==> src/rtl/stopwatch_ctrl_pkg.sv <==
// stopwatch_pkg: state encoding and small helpers shared by the stopwatch control unit.
//   sw_state_e  : 2-bit FSM state (IDLE=00, RUN=01, LAP=10, PAUSE=11)
//   is_counting : 1 when the prescaler advances in the given state (RUN or LAP)
package stopwatch_pkg;

    localparam int unsigned STATE_W = 2;

    typedef enum logic [STATE_W-1:0] {
        ST_IDLE  = 2'b00,
        ST_RUN   = 2'b01,
        ST_LAP   = 2'b10,
        ST_PAUSE = 2'b11
    } sw_state_e;

    // The chain counts in RUN and in LAP; LAP only freezes the display.
    function automatic logic is_counting(sw_state_e s);
        return (s == ST_RUN) || (s == ST_LAP);
    endfunction

endpackage

==> src/rtl/stopwatch_ctrl_if.sv <==
// stopwatch_ctrl_if: button inputs and counter-chain controls of the stopwatch control unit.
//   btn_ss    : raw start/stop button (async, active-high)
//   btn_lr    : raw lap/reset button (async, active-high)
//   tick_en   : one-cycle count-enable pulse to the counter chain
//   cnt_clr   : one-cycle synchronous clear to the counter chain
//   disp_hold : display latch frozen (lap view)
//   state     : current FSM state
// master = board/button side, slave = the control unit.
interface stopwatch_ctrl_if;
    import stopwatch_pkg::*;

    logic               btn_ss;
    logic               btn_lr;
    logic               tick_en;
    logic               cnt_clr;
    logic               disp_hold;
    logic [STATE_W-1:0] state;

    modport master (
        output btn_ss,
        output btn_lr,
        input  tick_en,
        input  cnt_clr,
        input  disp_hold,
        input  state
    );

    modport slave (
        input  btn_ss,
        input  btn_lr,
        output tick_en,
        output cnt_clr,
        output disp_hold,
        output state
    );

endinterface

==> src/rtl/stopwatch_ctrl_btn_cond.sv <==
// btn_cond: conditions one raw push-button.
//   2-flop synchronizer -> debounce counter -> one-cycle press pulse on the debounced 0->1 edge.
//   A button already held when reset is released is ignored until it has been seen released
//   (synchronized low for DB_CYCLES consecutive cycles).
// Ports:
//   clk   : system clock
//   r     : synchronous active-low reset
//   raw   : asynchronous button level
//   press : one-cycle press pulse (registered)
module btn_cond #(
    parameter int unsigned DB_CYCLES = 20
) (
    input  logic clk,
    input  logic r,
    input  logic raw,
    output logic press
);

    localparam int unsigned           CNT_W    = $clog2(DB_CYCLES + 1);
    localparam logic [CNT_W-1:0]      CNT_LAST = CNT_W'(DB_CYCLES - 1);
    localparam logic [CNT_W-1:0]      CNT_ONE  = CNT_W'(1);

    logic [1:0]       sync_q;
    logic [1:0]       vld_q;
    logic             level_q;
    logic [CNT_W-1:0] db_cnt_q;
    logic [CNT_W-1:0] rel_cnt_q;
    logic             armed_q;
    logic             seen;
    logic             seen_vld;

    // Synchronized level and whether it already reflects a post-reset sample.
    assign seen     = sync_q[1];
    assign seen_vld = vld_q[1];

    // Synchronizer, debounce and press generation.
    always_ff @(posedge clk) begin
        if (!r) begin
            sync_q    <= '0;
            vld_q     <= '0;
            level_q   <= 1'b0;
            db_cnt_q  <= '0;
            rel_cnt_q <= '0;
            armed_q   <= 1'b0;
            press     <= 1'b0;
        end else begin
            sync_q <= {sync_q[0], raw};
            vld_q  <= {vld_q[0], 1'b1};
            press  <= 1'b0;

            // Level follows only after DB_CYCLES consecutive differing samples.
            if (seen != level_q) begin
                if (db_cnt_q == CNT_LAST) begin
                    level_q  <= seen;
                    db_cnt_q <= '0;
                    press    <= seen & armed_q;
                end else begin
                    db_cnt_q <= db_cnt_q + CNT_ONE;
                end
            end else begin
                db_cnt_q <= '0;
            end

            // Arm once the button has been seen cleanly released after reset.
            if (!armed_q && seen_vld && !seen) begin
                if (rel_cnt_q == CNT_LAST) begin
                    armed_q   <= 1'b1;
                    rel_cnt_q <= '0;
                end else begin
                    rel_cnt_q <= rel_cnt_q + CNT_ONE;
                end
            end else begin
                rel_cnt_q <= '0;
            end
        end
    end

endmodule

==> src/rtl/stopwatch_ctrl.sv <==
// stopwatch_ctrl: control unit for the stopwatch counter chain.
//   Conditions the start/stop and lap/reset buttons, runs the IDLE/RUN/LAP/PAUSE machine and
//   the count prescaler, and drives the chain's count enable, clear and display hold.
// Parameters:
//   CLK_DIV   : clock cycles per count tick (>= 2)
//   DB_CYCLES : stable cycles before a button level is accepted (>= 1)
// Ports:
//   clk : system clock
//   r   : synchronous active-low reset
//   bus : stopwatch_ctrl_if.slave (btn_ss, btn_lr in; tick_en, cnt_clr, disp_hold, state out)
module stopwatch_ctrl
    import stopwatch_pkg::*;
#(
    parameter int unsigned CLK_DIV   = 500000,
    parameter int unsigned DB_CYCLES = 20
) (
    input  logic               clk,
    input  logic               r,
    stopwatch_ctrl_if.slave    bus
);

    localparam int unsigned      PRE_W    = $clog2(CLK_DIV);
    localparam logic [PRE_W-1:0] PRE_LAST = PRE_W'(CLK_DIV - 1);
    localparam logic [PRE_W-1:0] PRE_ONE  = PRE_W'(1);

    sw_state_e        state_q;
    sw_state_e        state_nxt;
    logic [PRE_W-1:0] pre_q;
    logic [PRE_W-1:0] pre_nxt;
    logic             clr_nxt;
    logic             tick_q;
    logic             clr_q;
    logic             hold_q;
    logic             ss_p;
    logic             lr_p;

    // Button conditioning.
    btn_cond #(.DB_CYCLES(DB_CYCLES)) u_btn_ss (
        .clk   (clk),
        .r     (r),
        .raw   (bus.btn_ss),
        .press (ss_p)
    );

    btn_cond #(.DB_CYCLES(DB_CYCLES)) u_btn_lr (
        .clk   (clk),
        .r     (r),
        .raw   (bus.btn_lr),
        .press (lr_p)
    );

    // Next state, prescaler and clear request; start/stop wins over lap/reset.
    always_comb begin
        state_nxt = state_q;
        pre_nxt   = pre_q;
        clr_nxt   = 1'b0;

        case (state_q)
            ST_IDLE:        pre_nxt = '0;
            ST_RUN, ST_LAP: pre_nxt = (pre_q == PRE_LAST) ? '0 : pre_q + PRE_ONE;
            default:        pre_nxt = pre_q;
        endcase

        case (state_q)
            ST_IDLE: begin
                if (ss_p) begin
                    state_nxt = ST_RUN;
                end else if (lr_p) begin
                    clr_nxt = 1'b1;
                end
            end
            ST_RUN: begin
                if (ss_p) begin
                    state_nxt = ST_PAUSE;
                end else if (lr_p) begin
                    state_nxt = ST_LAP;
                end
            end
            ST_LAP: begin
                if (ss_p) begin
                    state_nxt = ST_PAUSE;
                end else if (lr_p) begin
                    state_nxt = ST_RUN;
                end
            end
            ST_PAUSE: begin
                // Resume keeps the held prescaler phase; reset discards it.
                if (ss_p) begin
                    state_nxt = ST_RUN;
                end else if (lr_p) begin
                    state_nxt = ST_IDLE;
                    clr_nxt   = 1'b1;
                    pre_nxt   = '0;
                end
            end
            default: begin
                state_nxt = ST_IDLE;
            end
        endcase
    end

    // State, prescaler and output registers. Outputs are registered from the next-state
    // values, so they equal the decode of the current state and prescaler each cycle.
    always_ff @(posedge clk) begin
        if (!r) begin
            state_q <= ST_IDLE;
            pre_q   <= '0;
            tick_q  <= 1'b0;
            clr_q   <= 1'b0;
            hold_q  <= 1'b0;
        end else begin
            state_q <= state_nxt;
            pre_q   <= pre_nxt;
            clr_q   <= clr_nxt;
            hold_q  <= (state_nxt == ST_LAP);
            tick_q  <= is_counting(state_nxt) && (pre_nxt == PRE_LAST);
        end
    end

    assign bus.tick_en   = tick_q;
    assign bus.cnt_clr   = clr_q;
    assign bus.disp_hold = hold_q;
    assign bus.state     = state_q;

endmodule

==> src/flat_wrapper.sv <==
// flat-port wrapper written by rule: the top's interface ports become plain ports
module stopwatch_ctrl_flat import stopwatch_pkg::*;
#(
    parameter int unsigned CLK_DIV   = 500000,
    parameter int unsigned DB_CYCLES = 20
)
  (clk, r, bus_btn_ss, bus_btn_lr, bus_tick_en, bus_cnt_clr, bus_disp_hold, bus_state);
  stopwatch_ctrl_if bus_i ();
  input  logic clk;
  input  logic r;
  input wire logic [$bits(bus_i.btn_ss)-1:0] bus_btn_ss;
  input wire logic [$bits(bus_i.btn_lr)-1:0] bus_btn_lr;
  output wire logic [$bits(bus_i.tick_en)-1:0] bus_tick_en;
  output wire logic [$bits(bus_i.cnt_clr)-1:0] bus_cnt_clr;
  output wire logic [$bits(bus_i.disp_hold)-1:0] bus_disp_hold;
  output wire logic [$bits(bus_i.state)-1:0] bus_state;
  assign bus_i.btn_ss = bus_btn_ss;
  assign bus_i.btn_lr = bus_btn_lr;
  assign bus_tick_en = bus_i.tick_en;
  assign bus_cnt_clr = bus_i.cnt_clr;
  assign bus_disp_hold = bus_i.disp_hold;
  assign bus_state = bus_i.state;
  stopwatch_ctrl #(.CLK_DIV(CLK_DIV), .DB_CYCLES(DB_CYCLES)) u_core (.clk(clk), .r(r), .bus(bus_i));
endmodule
==> config.mk <==
export PLATFORM = ihp-sg13g2
export DESIGN_NAME = stopwatch_ctrl_flat
export DESIGN_NICKNAME = d
export VERILOG_FILES = /design/src/rtl/stopwatch_ctrl_pkg.sv /design/src/rtl/stopwatch_ctrl_if.sv /design/src/rtl/stopwatch_ctrl_btn_cond.sv /design/src/rtl/stopwatch_ctrl.sv /design/src/flat_wrapper.sv
export SDC_FILE = /design/constraint.sdc
export NUM_CORES = 1
export LEC_CHECK = 0
export BUFFER_PORTS_ARGS = -buffer_cell sg13g2_buf_2
export CAP_MARGIN = 40
export CORE_ASPECT_RATIO = 0.75
export CORE_MARGIN = 20
export CORE_UTILIZATION = 31
export DETAILED_ROUTE_END_ITERATION = 12
export GPL_TIMING_DRIVEN = 0
export HOLD_SLACK_MARGIN = 0.15
export PLACE_DENSITY = 0.52
export SLEW_MARGIN = 30
export SYNTH_ARGS = -nofsm -noshare
export SYNTH_HDL_FRONTEND = slang
export SYNTH_SLANG_ARGS = --single-unit
==> constraint.sdc <==
create_clock -name clk -period 4.1 [get_ports clk]
set_clock_uncertainty 0.15 [all_clocks]
set_input_delay 0.82 -clock clk [delete_from_list [all_inputs] [get_ports clk]]
set_output_delay 0.82 -clock clk [all_outputs]
set_load 0.03 [all_outputs]
* Word-level counts from Yosys, hierarchy flattened
Index checks and enable logic that the tools add are counted.
** Storage, ports and cells
- Register bits after elaboration :: 58
- Bits of input ports :: 4
- Output and inout bits :: 5
- Word-level logic and storage cells :: 87
** Cells by class
- $add $sub $neg :: 5
- Eq/ne operators :: 13
- Muxes and demuxes :: 16
- Bitwise operators :: 8
- Reduce and logical (&&, ||, !) cells :: 24
** Operators by type and width (number)
- 19-bit 2-to-1 mux :: 4
- 19-bit == test, second input constant :: 2
- 19-bit one-hot mux with 2 select lines :: 1
- 5-bit by 1-bit adder with 5-bit output, second input constant :: 4
- 5-bit == test, second input constant :: 4
- 19-bit by 1-bit adder with 19-bit output, second input constant :: 1
- 3-bit OR reduction :: 5
- 2-bit 2-to-1 mux :: 7
- 2-bit one-hot mux with 4 select lines :: 1
- 2-bit AND reduction :: 4
- 2-bit == test, second input constant :: 3
- 1-bit NOT :: 6
- 3-bit AND reduction :: 2
- 1-bit logical AND :: 5
- 2-bit by 1-bit == test with 1-bit output, second input constant :: 2
- 1-bit logical NOT :: 4
- 2-bit OR reduction :: 2
- 1-bit 2-to-1 mux :: 3
- 1-bit AND :: 2
- 2-bit logical NOT :: 1
- 1-bit inequality test :: 2
- 1-bit logical OR :: 1

* Longest topological paths before layout
Gate-level depths: netlist (run 1).
- Depth after elaboration :: 8
- Depth in mapped cells :: 7
- Gate-level depth less buffers :: 6

* Hierarchy
A second synthesis (run 1) with hierarchy kept.
** Second synthesis, totals
- Cells, all modules :: 326
- Area, all modules :: 5448.4 sq um
** By module, submodules not included
- stopwatch_ctrl :: instances 1, cells an instance 194, area each 2777.6 sq um, sequential area each 1175.7 sq um
- btn_cond :: instances 2, cells an instance 66, area each 1335.4 sq um, sequential area each 832.8 sq um

* Worst setup path before layout (run 1)
No wires, ideal clock.
- Path kind :: reg2reg
- Start :: register u_core.pre_q[3]
- End :: register u_core.tick_q (netlist: u_core.bus.tick_en)
- Library setup time :: 120 ps
- Arrival time :: 1350 ps
- Required time :: 3830 ps
- Path slack :: 2480 ps
- Stages on the path, launching flop included :: 7
- Buffers on the path :: 0
- Clock period less this slack :: 1620 ps
- Cell sequence :: dfrbpq_1 nand4_1 nor4_2 mux2_1 a221oi_1 and4_1 and4_1
** Between the ends
- Word-level cells in the longest chain between the ends :: 8
- Elaborated cells on any way between the ends :: 9
- Classes of those cells :: add/sub (1); eq/ne (2); mux (5); reduce/logical (1)
** Ends and longest elaborated chain
- start, declared :: line stopwatch_ctrl.sv:28 : logic [PRE_W-1:0] pre_q;
- start signal, assigned :: line stopwatch_ctrl.sv:113 : pre_q <= pre_nxt;
- 19-bit by 1-bit adder with 19-bit output / 19-bit == test (equally long branches) :: line stopwatch_ctrl.sv:60 : ST_RUN, ST_LAP: pre_nxt = (pre_q == PRE_LAST) ? '0 : pre_q + PRE_ONE;
- 19-bit 2-to-1 mux :: line stopwatch_ctrl.sv:60
- 19-bit one-hot mux with 2 select lines * :: line stopwatch_ctrl.sv:58 : case (state_q)
- 19-bit 2-to-1 mux :: line stopwatch_ctrl.sv:90 : end else if (lr_p) begin
- 19-bit 2-to-1 mux :: line stopwatch_ctrl.sv:88 : if (ss_p) begin
- 19-bit 2-to-1 mux * :: line stopwatch_ctrl.sv:64 : case (state_q)
- 19-bit == test * :: line stopwatch_ctrl.sv:116 : tick_q <= is_counting(state_nxt) && (pre_nxt == PRE_LAST);
- 1-bit logical AND * :: line stopwatch_ctrl.sv:116
- end signal, assigned :: line stopwatch_ctrl.sv:116
- end, declared :: line stopwatch_ctrl.sv:31 : logic tick_q;
Mark *: on every way between the ends. The rest lies on a longest branch, timed or not.
A chain may end at the register's enable or synchronous reset.

* Worst setup path after layout (run 1)
- Start :: register u_core.state_q[0] (netlist: u_core.bus.state[0])
- End :: register u_core.pre_q[1]
** Between the ends
- Word-level cells in the longest chain between the ends :: 6
- Elaborated cells on any way between the ends :: 9
- Classes of those cells :: eq/ne (3); mux (4); reduce/logical (2)
** Ends and longest elaborated chain
- start, declared :: line stopwatch_ctrl.sv:26 : sw_state_e state_q;
- start signal, assigned :: line stopwatch_ctrl.sv:112 : state_q <= state_nxt;
- 2-bit by 1-bit == test with 1-bit output / 2-bit == test (equally long branches) :: line stopwatch_ctrl.sv:58
- 2-bit OR reduction :: line stopwatch_ctrl.sv:58
- 19-bit one-hot mux with 2 select lines :: line stopwatch_ctrl.sv:58
- 19-bit 2-to-1 mux :: line stopwatch_ctrl.sv:90
- 19-bit 2-to-1 mux :: line stopwatch_ctrl.sv:88
- 19-bit 2-to-1 mux * :: line stopwatch_ctrl.sv:64
Marked as above.

==> impl_metrics.tcl, run 1 <==
set metrics [dict create \
    setup_viol 0 \
    synth_compound_area_share_pct 9.17 \
    synth_area_per_cell_sq_um 16.8 \
    gp_congestion 0.473 \
    yosys_warnings 1 \
    actual_slew_at_the_worst_max_slew_pin_ns 0.353 \
    global_route.usage.total_pct 4.51 \
    number_of_antenna_violations_at_the_first_check_in_global_routing 0 \
    main_combinational_cell_family_by_area_after_synthesis "simple AND/OR/NAND/NOR gates" \
    worst_path_buf_inv 6 \
    cp_slowest_stage_delay_ns 0.30 \
    place.detailed.hpwl_um 7050 \
    die_h_um 152 \
    setup.worst_path.end_class "flop" \
    drt_drc_violations_left 0 \
    pre_cts_slack_ns 2.04 \
    hold_path.class "reg2reg" \
    ioPinCount 9 \
    critical_path.max_fanout 8 \
    post_drt_wl_per_cell_um 23.1 \
    crit_family "buffers and inverters" \
    synth_xor_area_share_pct 5.84 \
    antenna_cells_inserted 0 \
    total_wirelength_of_the_detailed_routed_design_um 9190 \
    max-cap-violations 0 \
    grt_pass1_vias 2513 \
    synth.largest_area_cell "dfrbpq_1" \
    layout.cell_area.non_filler_sq_um 6050 \
    area_of_the_mapped_netlist_sq_um 5220 \
    share_of_the_clock_period_used_by_the_worst_path_after_layout_pct 50.6 \
    cp_cell_sequence "buf_1 > buf_1 > xnor2_1 > buf_1 > buf_1 > buf_1 > buf_1 > nor2_1 > o21ai_1 > a21oi_1" \
    final_period_minus_worst_setup_slack_ns 2.08 \
    totalNegativeSetupSlack_ns 0 \
    synth.ff_latch_count 56 \
    clockRootBuffer "buf_8" \
    die_area_sq_um 28900 \
    most_common_cell_in_the_netlist "dfrbpq_1" \
    die_w_um 190 \
    maximum_clock_frequency_mhz 482 \
    post-route-util_pct 37.0 \
    routed-via-count 2369 \
    cts_buffer_depth 2 \
    synth_commonest_cells "dfrbpq_1 (56), nor2_1 (38), a21oi_1 (19), o21ai_1 (19), nand2_1 (17)" \
    synth-main-ff-cell "dfrbpq_1" \
    sinks_on_clock_net 56 \
    postLayoutSetupSlackWorst_ns 2.02 \
    syn2layout_area_growth_pct 15.9 \
    ctsHtreeMaxLevel 3 \
    muxShareOfSynthArea_pct 0.348 \
    grt_pass1_wl_um 15300 \
    overflow 0 \
    worstSetupStartpointType "flop" \
    outcome "complete, no violations" \
    relSlewSlack_pct 85.9 \
    port_buffers 8 \
    cts_tree "built" \
    number_of_pins_with_negative_max_slew_slack_in_the_final_report 0 \
    power_per_cell_area_nw_per_um2 174 \
    maximum_resistive_drop_on_vdd_uv 1080 \
    layout-drive-gt1-share_pct 4.77 \
    criticalPathCategory "reg2reg" \
    clock_latency_ns 0.18 \
    hold_ws_ns 0.153 \
    post_synth_num_cell_types 27 \
    cts.repair_timing.setup_buffer_count 0 \
    dr.pass1.iters 4 \
    report.final.hold_viol_count 0 \
    routed_via_density 5.95 \
    taps 0 \
    grt_start_max_net_pins 9 \
    synth-simple-area-share_pct 28.9 \
    instances_no_fill 398 \
    design.final.nets 404 \
    report.power.total_mw 1.05 \
    cp_data_arrival_time_ns 1.98 \
    antenna_violating_nets_left 0 \
    clkTransAtPathRegs_ns 0.03 \
    yosys.area.top_type_share_pct 52.6 \
    crit_path_frequent_cell "buf_1" \
    placedInstanceArea_sq_um 5770 \
    core_sq_um 16400 \
    crit_path_top_delay_cell "xnor2_1" \
    initial_utilization_pct 31.9 \
    dp_cells 385 \
    post_synth_main_area_contributors "dfrbpq_1 (53%), nor2_1 (5.3%), a21oi_1 (3.3%)" \
    drv_fanout 0 \
    numCtsBuffers 9 \
    syn_inst 311 \
    synth_sequential_area_ratio_pct 52.6 \
    rsz_0062_raised_after_global_routing "no" \
    timing.critical_path.required_ns 4.00 \
    num_rows 29 \
    drt_first_iter_violations 108 \
    power.leakage_nw 661 \
]
## sequential cells by signal, indices dropped and copies added (netlist names), 2 cells and up
| name | flops |
|---|---|
| u_core.u_btn_ss.rel_cnt_q | 5 |
| u_core.u_btn_ss.sync_q | 2 |
| u_core.u_btn_lr.db_cnt_q | 5 |
| u_core.u_btn_ss.db_cnt_q | 5 |
| u_core.bus.state | 2 |
| u_core.pre_q | 19 |
| u_core.u_btn_lr.sync_q | 2 |
| u_core.u_btn_lr.rel_cnt_q | 5 |
## layout make-up
| class | instances | area [sq um] |
|---|---|---|
| plain buffers | 12 | 87.1 |
| clock buffers | 9 | 212 |
| fillers | 1061 | 10300 |
| inverters | 13 | 70.8 |
| multi-input cells | 229 | 2310 |
| flip-flops and latches | 56 | 2740 |
| tie cells | 56 | 406 |
| repair buffers | 23 | 218 |
## routing by layer
metal / GRT usage, % / vias up / routed length (um)
Metal2: 9.84 / 1071 / 4420
Metal3: 8.33 / 30 / 4660
Metal4: 0 / 0 / 97
Metal5: 0 / - / 0
Metal1: - / 1268 / -
## final timing paths
| kind | to | cells after the start | slack (ns) | startpoint |
|---|---|---|---|---|
| setup reg to reg | u_core.pre_q[1] | 10 | 2.02 | u_core.bus.state[0] |
| hold / removal | u_core.u_btn_lr.armed_q | 2 | 0.15 | u_core.u_btn_lr.armed_q |
| setup / recovery | u_core.pre_q[1] | 10 | 2.02 | u_core.bus.state[0] |
| hold reg to reg | u_core.u_btn_lr.armed_q | 2 | 0.15 | u_core.u_btn_lr.armed_q |
## worst min-delay path, stage by stage, from the launching register on
cell      delay [ns]
dfrbpq_1        0.19
a21oi_1         0.05
nor2_1          0.03
## placed cells by master, fill, tap and decap left out, drive strengths merged
master / n
mux2: 1
or3: 2
and3: 4
a221oi: 4
nand2b: 8
xor2: 11
or2: 2
and4: 6
nor2b: 7
nor3: 10
nand4: 12
and2: 12
xnor2: 10
or4: 5
nand3: 14
o21ai: 19
inv: 13
dlygate4sd3: 4
buf: 40
a22oi: 7
dfrbpq: 56
nor4: 15
tiehi: 56
nor2: 38
nand3b: 6
a21oi: 19
nand2: 17
## power by group
group,internal [mW],switching (mW)
combinational,0.00589,0.0130
clock,0.162,0.127
sequential,0.743,0.00228
total,0.911,0.142
## kinds of logic (layout without fill, tap and decap cells)
logic type             Yosys count  after routing
AO/OA/AOI/OAI                   49             49
XOR/XNOR                        21             21
flip-flops                      56             56
multiplexers                     1              1
other                            1             56
buffers and inverters           25             57
AND/OR/NAND/NOR                158            158
## what timing repair did
action                                 CTS  global route
gates resized for setup                  0             0
hold buffers                             4             0
endpoints found under the hold margin    4             0
Note: power is estimated with default switching activity, not from simulation.
==> inputs of run 2 (changes only) <==
==> constraint.sdc (replaced) <==
create_clock -name clk -period 2.09 [get_ports clk]
set_clock_uncertainty 0.15 [all_clocks]
set_input_delay 0.418 -clock clk [delete_from_list [all_inputs] [get_ports clk]]
set_output_delay 0.418 -clock clk [all_outputs]
set_load 0.03 [all_outputs]
==> run 2 against run 1 <==
Via count up 0.13%. Fmax up 8.7%. Wire length up 0.11%. Global-route usage unchanged. Final cell count up 1.0%. Sequential cell count unchanged. Final area up 0.51%. Sequential share of layout area down 0.23 points. Combinational power up 95%. Hold slack better by 0.00084 ns. Count of clock-buffer cells in the layout unchanged. Register-to-register slack worse by 1.8 ns. Largest power group unchanged. Highest routed layer unchanged.
==> impl_metrics.tcl, run 2 (synthesized netlist as in run 1, its figures left out) <==
set metrics [dict create \
    antenna_violating_nets_left 0 \
    outcome "complete, no violations" \
    maximum_clock_frequency_mhz 524 \
    wl_metal4_um 75 \
    antenna_cells_inserted 0 \
    critical_path.max_fanout 8 \
    worstSetupStartpointType "flop" \
    ioPinCount 9 \
    cp_data_arrival_time_ns 1.81 \
    relSlewSlack_pct 86.1 \
    number_of_antenna_violations_at_the_first_check_in_global_routing 0 \
    place.detailed.hpwl_um 7050 \
    design.final.nets 408 \
    gp_congestion 0.473 \
    cts_tree "built" \
    grt_pass1_vias 2513 \
    grt_start_max_net_pins 9 \
    port_buffers 8 \
    final_period_minus_worst_setup_slack_ns 1.91 \
    post-route-util_pct 37.1 \
    layout-drive-gt1-share_pct 4.98 \
    cts_buffer_depth 2 \
    wl_metal3_um 4630 \
    die_h_um 152 \
    final_cell_mix "dfrbpq_1 (56), tiehi (56), nor2_1 (38), buf_1 (26)" \
    sinks_on_clock_net 56 \
    actual_slew_at_the_worst_max_slew_pin_ns 0.348 \
    routed-via-count 2372 \
    taps 0 \
    power_per_cell_area_nw_per_um2 340 \
    routed_via_density 5.90 \
    totalNegativeSetupSlack_ns 0 \
    die_area_sq_um 28900 \
    clockRootBuffer "buf_8" \
    number_of_pins_with_negative_max_slew_slack_in_the_final_report 0 \
    setup_viol 0 \
    hold_path.class "reg2reg" \
    maximum_resistive_drop_on_vdd_uv 2110 \
    dr.pass1.iters 4 \
    power.leakage_nw 659 \
    max-cap-violations 0 \
    drt_drc_violations_left 0 \
    metal2Wirelength_um 4490 \
    report.final.hold_viol_count 0 \
    instances_no_fill 402 \
    overflow 0 \
    clkTransAtPathRegs_ns 0.03 \
    numCtsBuffers 9 \
    initial_utilization_pct 31.9 \
    dp_cells 385 \
    drt_first_iter_violations 123 \
    grt_pass1_wl_um 15300 \
    ctsHtreeMaxLevel 3 \
    flip_flop_count_of_the_largest_register_after_layout 19 \
    global_route.usage.total_pct 4.51 \
    share_of_the_clock_period_used_by_the_worst_path_after_layout_pct 91.3 \
    rsz_0062_raised_after_global_routing "no" \
    post_drt_wl_per_cell_um 22.9 \
    drv_fanout 0 \
    top_register "u_core.pre_q" \
    timing.critical_path.required_ns 1.99 \
    num_rows 29 \
    setup.worst_path.end_class "flop" \
    clock_latency_ns 0.18 \
    syn2layout_area_growth_pct 16.5 \
    criticalPathCategory "reg2reg" \
    die_w_um 190 \
    core_sq_um 16400 \
    total_wirelength_of_the_detailed_routed_design_um 9200 \
]
-- run 2: path summary, 6_finish.rpt --
path                           start                       to  slack, ns  depth (start not counted)
max                  u_core.pre_q[3]       u_core.bus.tick_en       0.18                          7
min          u_core.u_btn_lr.armed_q  u_core.u_btn_lr.armed_q       0.15                          2
max reg2reg          u_core.pre_q[3]       u_core.bus.tick_en       0.18                          7
min reg2reg  u_core.u_btn_lr.armed_q  u_core.u_btn_lr.armed_q       0.15                          2
-- run 2: power by group --
| group | switching (mW) | total (mW) | internal (mW) |
|---|---|---|---|
| clock network | 0.249 | 0.567 | 0.317 |
| registers | 0.00447 | 1.46 | 1.46 |
| logic | 0.0256 | 0.0371 | 0.0116 |
| total | 0.279 | 2.07 | 1.79 |
-- run 2: worst max-delay path, stage by stage, from the launching register on --
cell and delay, ns:
dfrbpq_1 0.26, nand4_1 0.25, nor4_2 0.21, buf_1 0.21
mux2_1 0.20, a221oi_1 0.13, and4_1 0.20, and4_1 0.17
-- run 2: layout make-up --
| cell class | instances | area [sq um] |
|---|---|---|
| repair buffers | 27 | 249 |
| clock buffers | 9 | 212 |
| fillers | 1058 | 10300 |
| multi-input cells | 229 | 2310 |
| flip-flops and latches | 56 | 2740 |
| plain buffers | 12 | 87.1 |
| tie cells | 56 | 406 |
| inverters | 13 | 70.8 |
-- run 2: what timing repair did --
action,in CTS,in global routing
setup buffers,0,4
setup endpoints to repair,0,8
resized for setup,0,1
hold endpoints to repair,4,0
hold buffers,4,0
-- run 2: routing by layer --
| layer | share of wire, % | GRT usage [%] |
|---|---|---|
| Metal5 | 0 | 0 |
| Metal4 | 0.82 | 0 |
| Metal3 | 50 | 8.33 |
| Metal2 | 49 | 9.84 |
-- run 2: metrics by stage --
step                      total power, mW  hold WS (ns)  instance area, sq um  setup WS [ns]
after floorplan                      1.50        0.0990                  5620          0.470
after global placement               1.51         0.101                  5690          0.166
after detailed placement             1.51         0.105                  5770         0.0299
after CTS                            2.09         0.157                  6050         0.0209
after global routing                 2.14         0.163                  6080       0.000947
final                                2.07         0.154                  6080          0.181
==> inputs of run 3 (changes only) <==
--- a/config.mk
+++ b/config.mk
@@ -13,7 +13,7 @@
 export DETAILED_ROUTE_END_ITERATION = 12
 export GPL_TIMING_DRIVEN = 0
 export HOLD_SLACK_MARGIN = 0.15
-export PLACE_DENSITY = 0.52
+export PLACE_DENSITY = 0.54
 export SLEW_MARGIN = 30
 export SYNTH_ARGS = -nofsm -noshare
 export SYNTH_HDL_FRONTEND = slang
==> constraint.sdc (replaced) <==
create_clock -name clk -period 1.55 [get_ports clk]
set_clock_uncertainty 0.15 [all_clocks]
set_input_delay 0.31 -clock clk [delete_from_list [all_inputs] [get_ports clk]]
set_output_delay 0.31 -clock clk [all_outputs]
set_load 0.03 [all_outputs]
==> run 3 against run 2 <==
Sequential power up 35%. Via count rose by 3.2%. Largest cell class unchanged. Core utilization up 2.2 points. Final cell count grew 7.7%. Fmax rose by 19%. Hold slack improved by 0.0081 ns. Critical path type unchanged. Worst setup slack worse by 0.24 ns. Register-to-register slack got worse by 0.24 ns. The run now ends with negative setup slack unresolved. Combinational power rose by 47%.
==> impl_metrics.tcl, run 3 (synthesized netlist as in run 1, its figures left out) <==
set metrics [dict create \
    outcome "complete, but fails checks" \
    violations_in_the_final_reports "negative setup slack" \
    relSlewSlack_pct 87.2 \
    worstSetupStartpointType "flop" \
    setup_viol 1 \
    actual_slew_at_the_worst_max_slew_pin_ns 0.320 \
    timing.critical_path.required_ns 1.46 \
    net_switching_fraction_of_the_power_pct 14.0 \
    drt_first_iter_violations 114 \
    cp_slowest_stage_delay_ns 0.24 \
    grt_pass1_wl_um 14900 \
    die_area_sq_um 28900 \
    syn2layout_area_growth_pct 23.3 \
    place.detailed.hpwl_um 6370 \
    layout-drive-gt1-share_pct 11.8 \
    dp_cells 385 \
    dr.pass1.iters 4 \
    final_period_minus_worst_setup_slack_ns 1.61 \
    final_cell_mix "tiehi (56), dfrbpq_1 (44), buf_1 (43), nor2_1 (37), o21ai_1 (19)" \
    sinks_on_clock_net 56 \
    postLayoutSetupSlackWorst_ns -0.0551 \
    design.final.nets 432 \
    rsz_0062_raised_after_global_routing "yes" \
    crit_family "simple AND/OR/NAND/NOR gates" \
    port_buffers 8 \
    power.leakage_nw 635 \
    max-cap-violations 0 \
    clockRootBuffer "buf_8" \
    worstRegToRegCells 7 \
    p_switching_mw 0.400 \
    clkTransAtPathRegs_ns 0.03 \
    antenna_violating_nets_left 0 \
    total_wirelength_of_the_detailed_routed_design_um 9150 \
    layout.cell_area.non_filler_sq_um 6440 \
    cts_buffer_depth 2 \
    cts_tree "built" \
    initial_utilization_pct 31.9 \
    maximum_clock_frequency_mhz 623 \
    power.clock.fraction_pct 29.3 \
    die_h_um 152 \
    placedInstanceArea_sq_um 5780 \
    cp_data_arrival_time_ns 1.51 \
    post_drt_wl_per_cell_um 21.1 \
    cp_cell_sequence "buf_1 > nand3_1 > nor4_2 > and3_1 > a221oi_1 > a221oi_1 > and4_1" \
    antenna_cells_inserted 0 \
    crit_cells 7 \
    number_of_pins_with_negative_max_slew_slack_in_the_final_report 0 \
    ioPinCount 9 \
    numCtsBuffers 9 \
    grt_pass1_vias 2504 \
    power_per_cell_area_nw_per_um2 445 \
    core_sq_um 16400 \
    criticalPathCategory "reg2reg" \
    share_of_the_clock_period_used_by_the_worst_path_after_layout_pct 104 \
    die_w_um 190 \
    gp_congestion 0.466 \
    sequentialPowerShare_pct 68.8 \
    wl_metal4_um 238 \
    ctsHtreeMaxLevel 3 \
    worst_path_buf_inv 1 \
    grt_start_max_net_pins 9 \
    totalNegativeSetupSlack_ns -0.0551 \
    num_rows 29 \
    setup.worst_path.end_class "flop" \
    overflow 0 \
    clock_latency_ns 0.18 \
    pwr-share-comb_pct 1.9 \
    crit_path_frequent_cell "a221oi_1" \
    hold_depth 1 \
    drt_drc_violations_left 0 \
    drv_fanout 0 \
    number_of_antenna_violations_at_the_first_check_in_global_routing 0 \
    crit_path_top_delay_cell "nand3_1" \
    report.final.hold_viol_count 0 \
    routed_via_density 5.66 \
    internal_power_mw 2.46 \
    metal2Wirelength_um 4400 \
    wl_metal3_um 4510 \
    pre_cts_slack_ns -0.341 \
    flip_flop_count_of_the_largest_register_after_layout 19 \
    routed-via-count 2449 \
    global_route.usage.total_pct 4.38 \
    critical_path.max_fanout 5 \
    hold_path.class "reg2reg" \
    instances_no_fill 433 \
    taps 0 \
    top_register "u_core.pre_q" \
    maximum_resistive_drop_on_vdd_uv 2740 \
    layout.cells.most_common "tiehi" \
]
==> run 3: cell types whose count changed in the layout (fill, tap and decap cells not counted), sizes merged <==
cell / before / now
dlygate4sd3: 4 / 6
buf: 44 / 73
==> run 3: timing repair <==
action                                 in CTS  in global routing
endpoints found under the hold margin       6                  0
setup endpoints to repair                  17                 11
setup buffers                              26                  1
gates cloned                                0                  0
resized for setup                          24                  6
pin swaps                                  12                  5
hold buffers                                6                  0
==> run 3: worst reg2reg max path, stage by stage (launching register included) <==
cell      delay (ns)
dfrbpq_2        0.20
buf_1           0.12
nand3_1         0.24
nor4_2          0.24
and3_1          0.16
a221oi_1        0.05
a221oi_1        0.14
and4_1          0.19
==> run 3: final timing paths <==
path	slack, ns	from	end
worst max register to register	-0.06	u_core.pre_q[5]	u_core.bus.tick_en
worst min-delay path	0.16	u_core.u_btn_ss.db_cnt_q[0]	u_core.u_btn_ss.db_cnt_q[0]
worst max-delay path	-0.06	u_core.pre_q[5]	u_core.bus.tick_en
worst min register to register	0.16	u_core.u_btn_ss.db_cnt_q[0]	u_core.u_btn_ss.db_cnt_q[0]
==> run 3: stage by stage <==
stage / power, mW / util, % / hold WS (ns)
3_5_place_dp: 2.04 / 35.3 / 0.101
4_1_cts: 2.89 / 39.2 / 0.156
5_1_grt: 2.96 / 39.3 / 0.177
2_1_floorplan: 2.02 / - / 0.0990
3_3_place_gp: 2.03 / 34.8 / 0.101
6_report: 2.87 / 39.3 / 0.162
==> run 3: final cells by class <==
cell class / instances / area [sq um]
plain buffers: 11 / 85.3
clock buffers: 16 / 263
fillers: 1068 / 9930
inverters: 13 / 70.8
multi-input cells: 229 / 2360
flip-flops and latches: 56 / 2770
tie cells: 56 / 406
repair buffers: 52 / 486
==> run 3: routing by layer <==
layer   share of wire [%]  up-vias  global-route usage [%]
Metal1                  -     1332                       -
Metal2                 48     1076                    9.47
Metal3                 49       41                    8.16
Metal4                2.6        0                       0
Metal5                  0        -                       0
==> run 3: power by group through the flow <==
stage	combinational [mW]	clock, mW	sequential (mW)
after global placement	0.0425	0	1.99
after global routing	0.0638	0.922	1.97
final	0.0547	0.838	1.97
after floorplan	0.0311	0	1.99
after CTS	0.0540	0.869	1.97
after detailed placement	0.0448	0	1.99
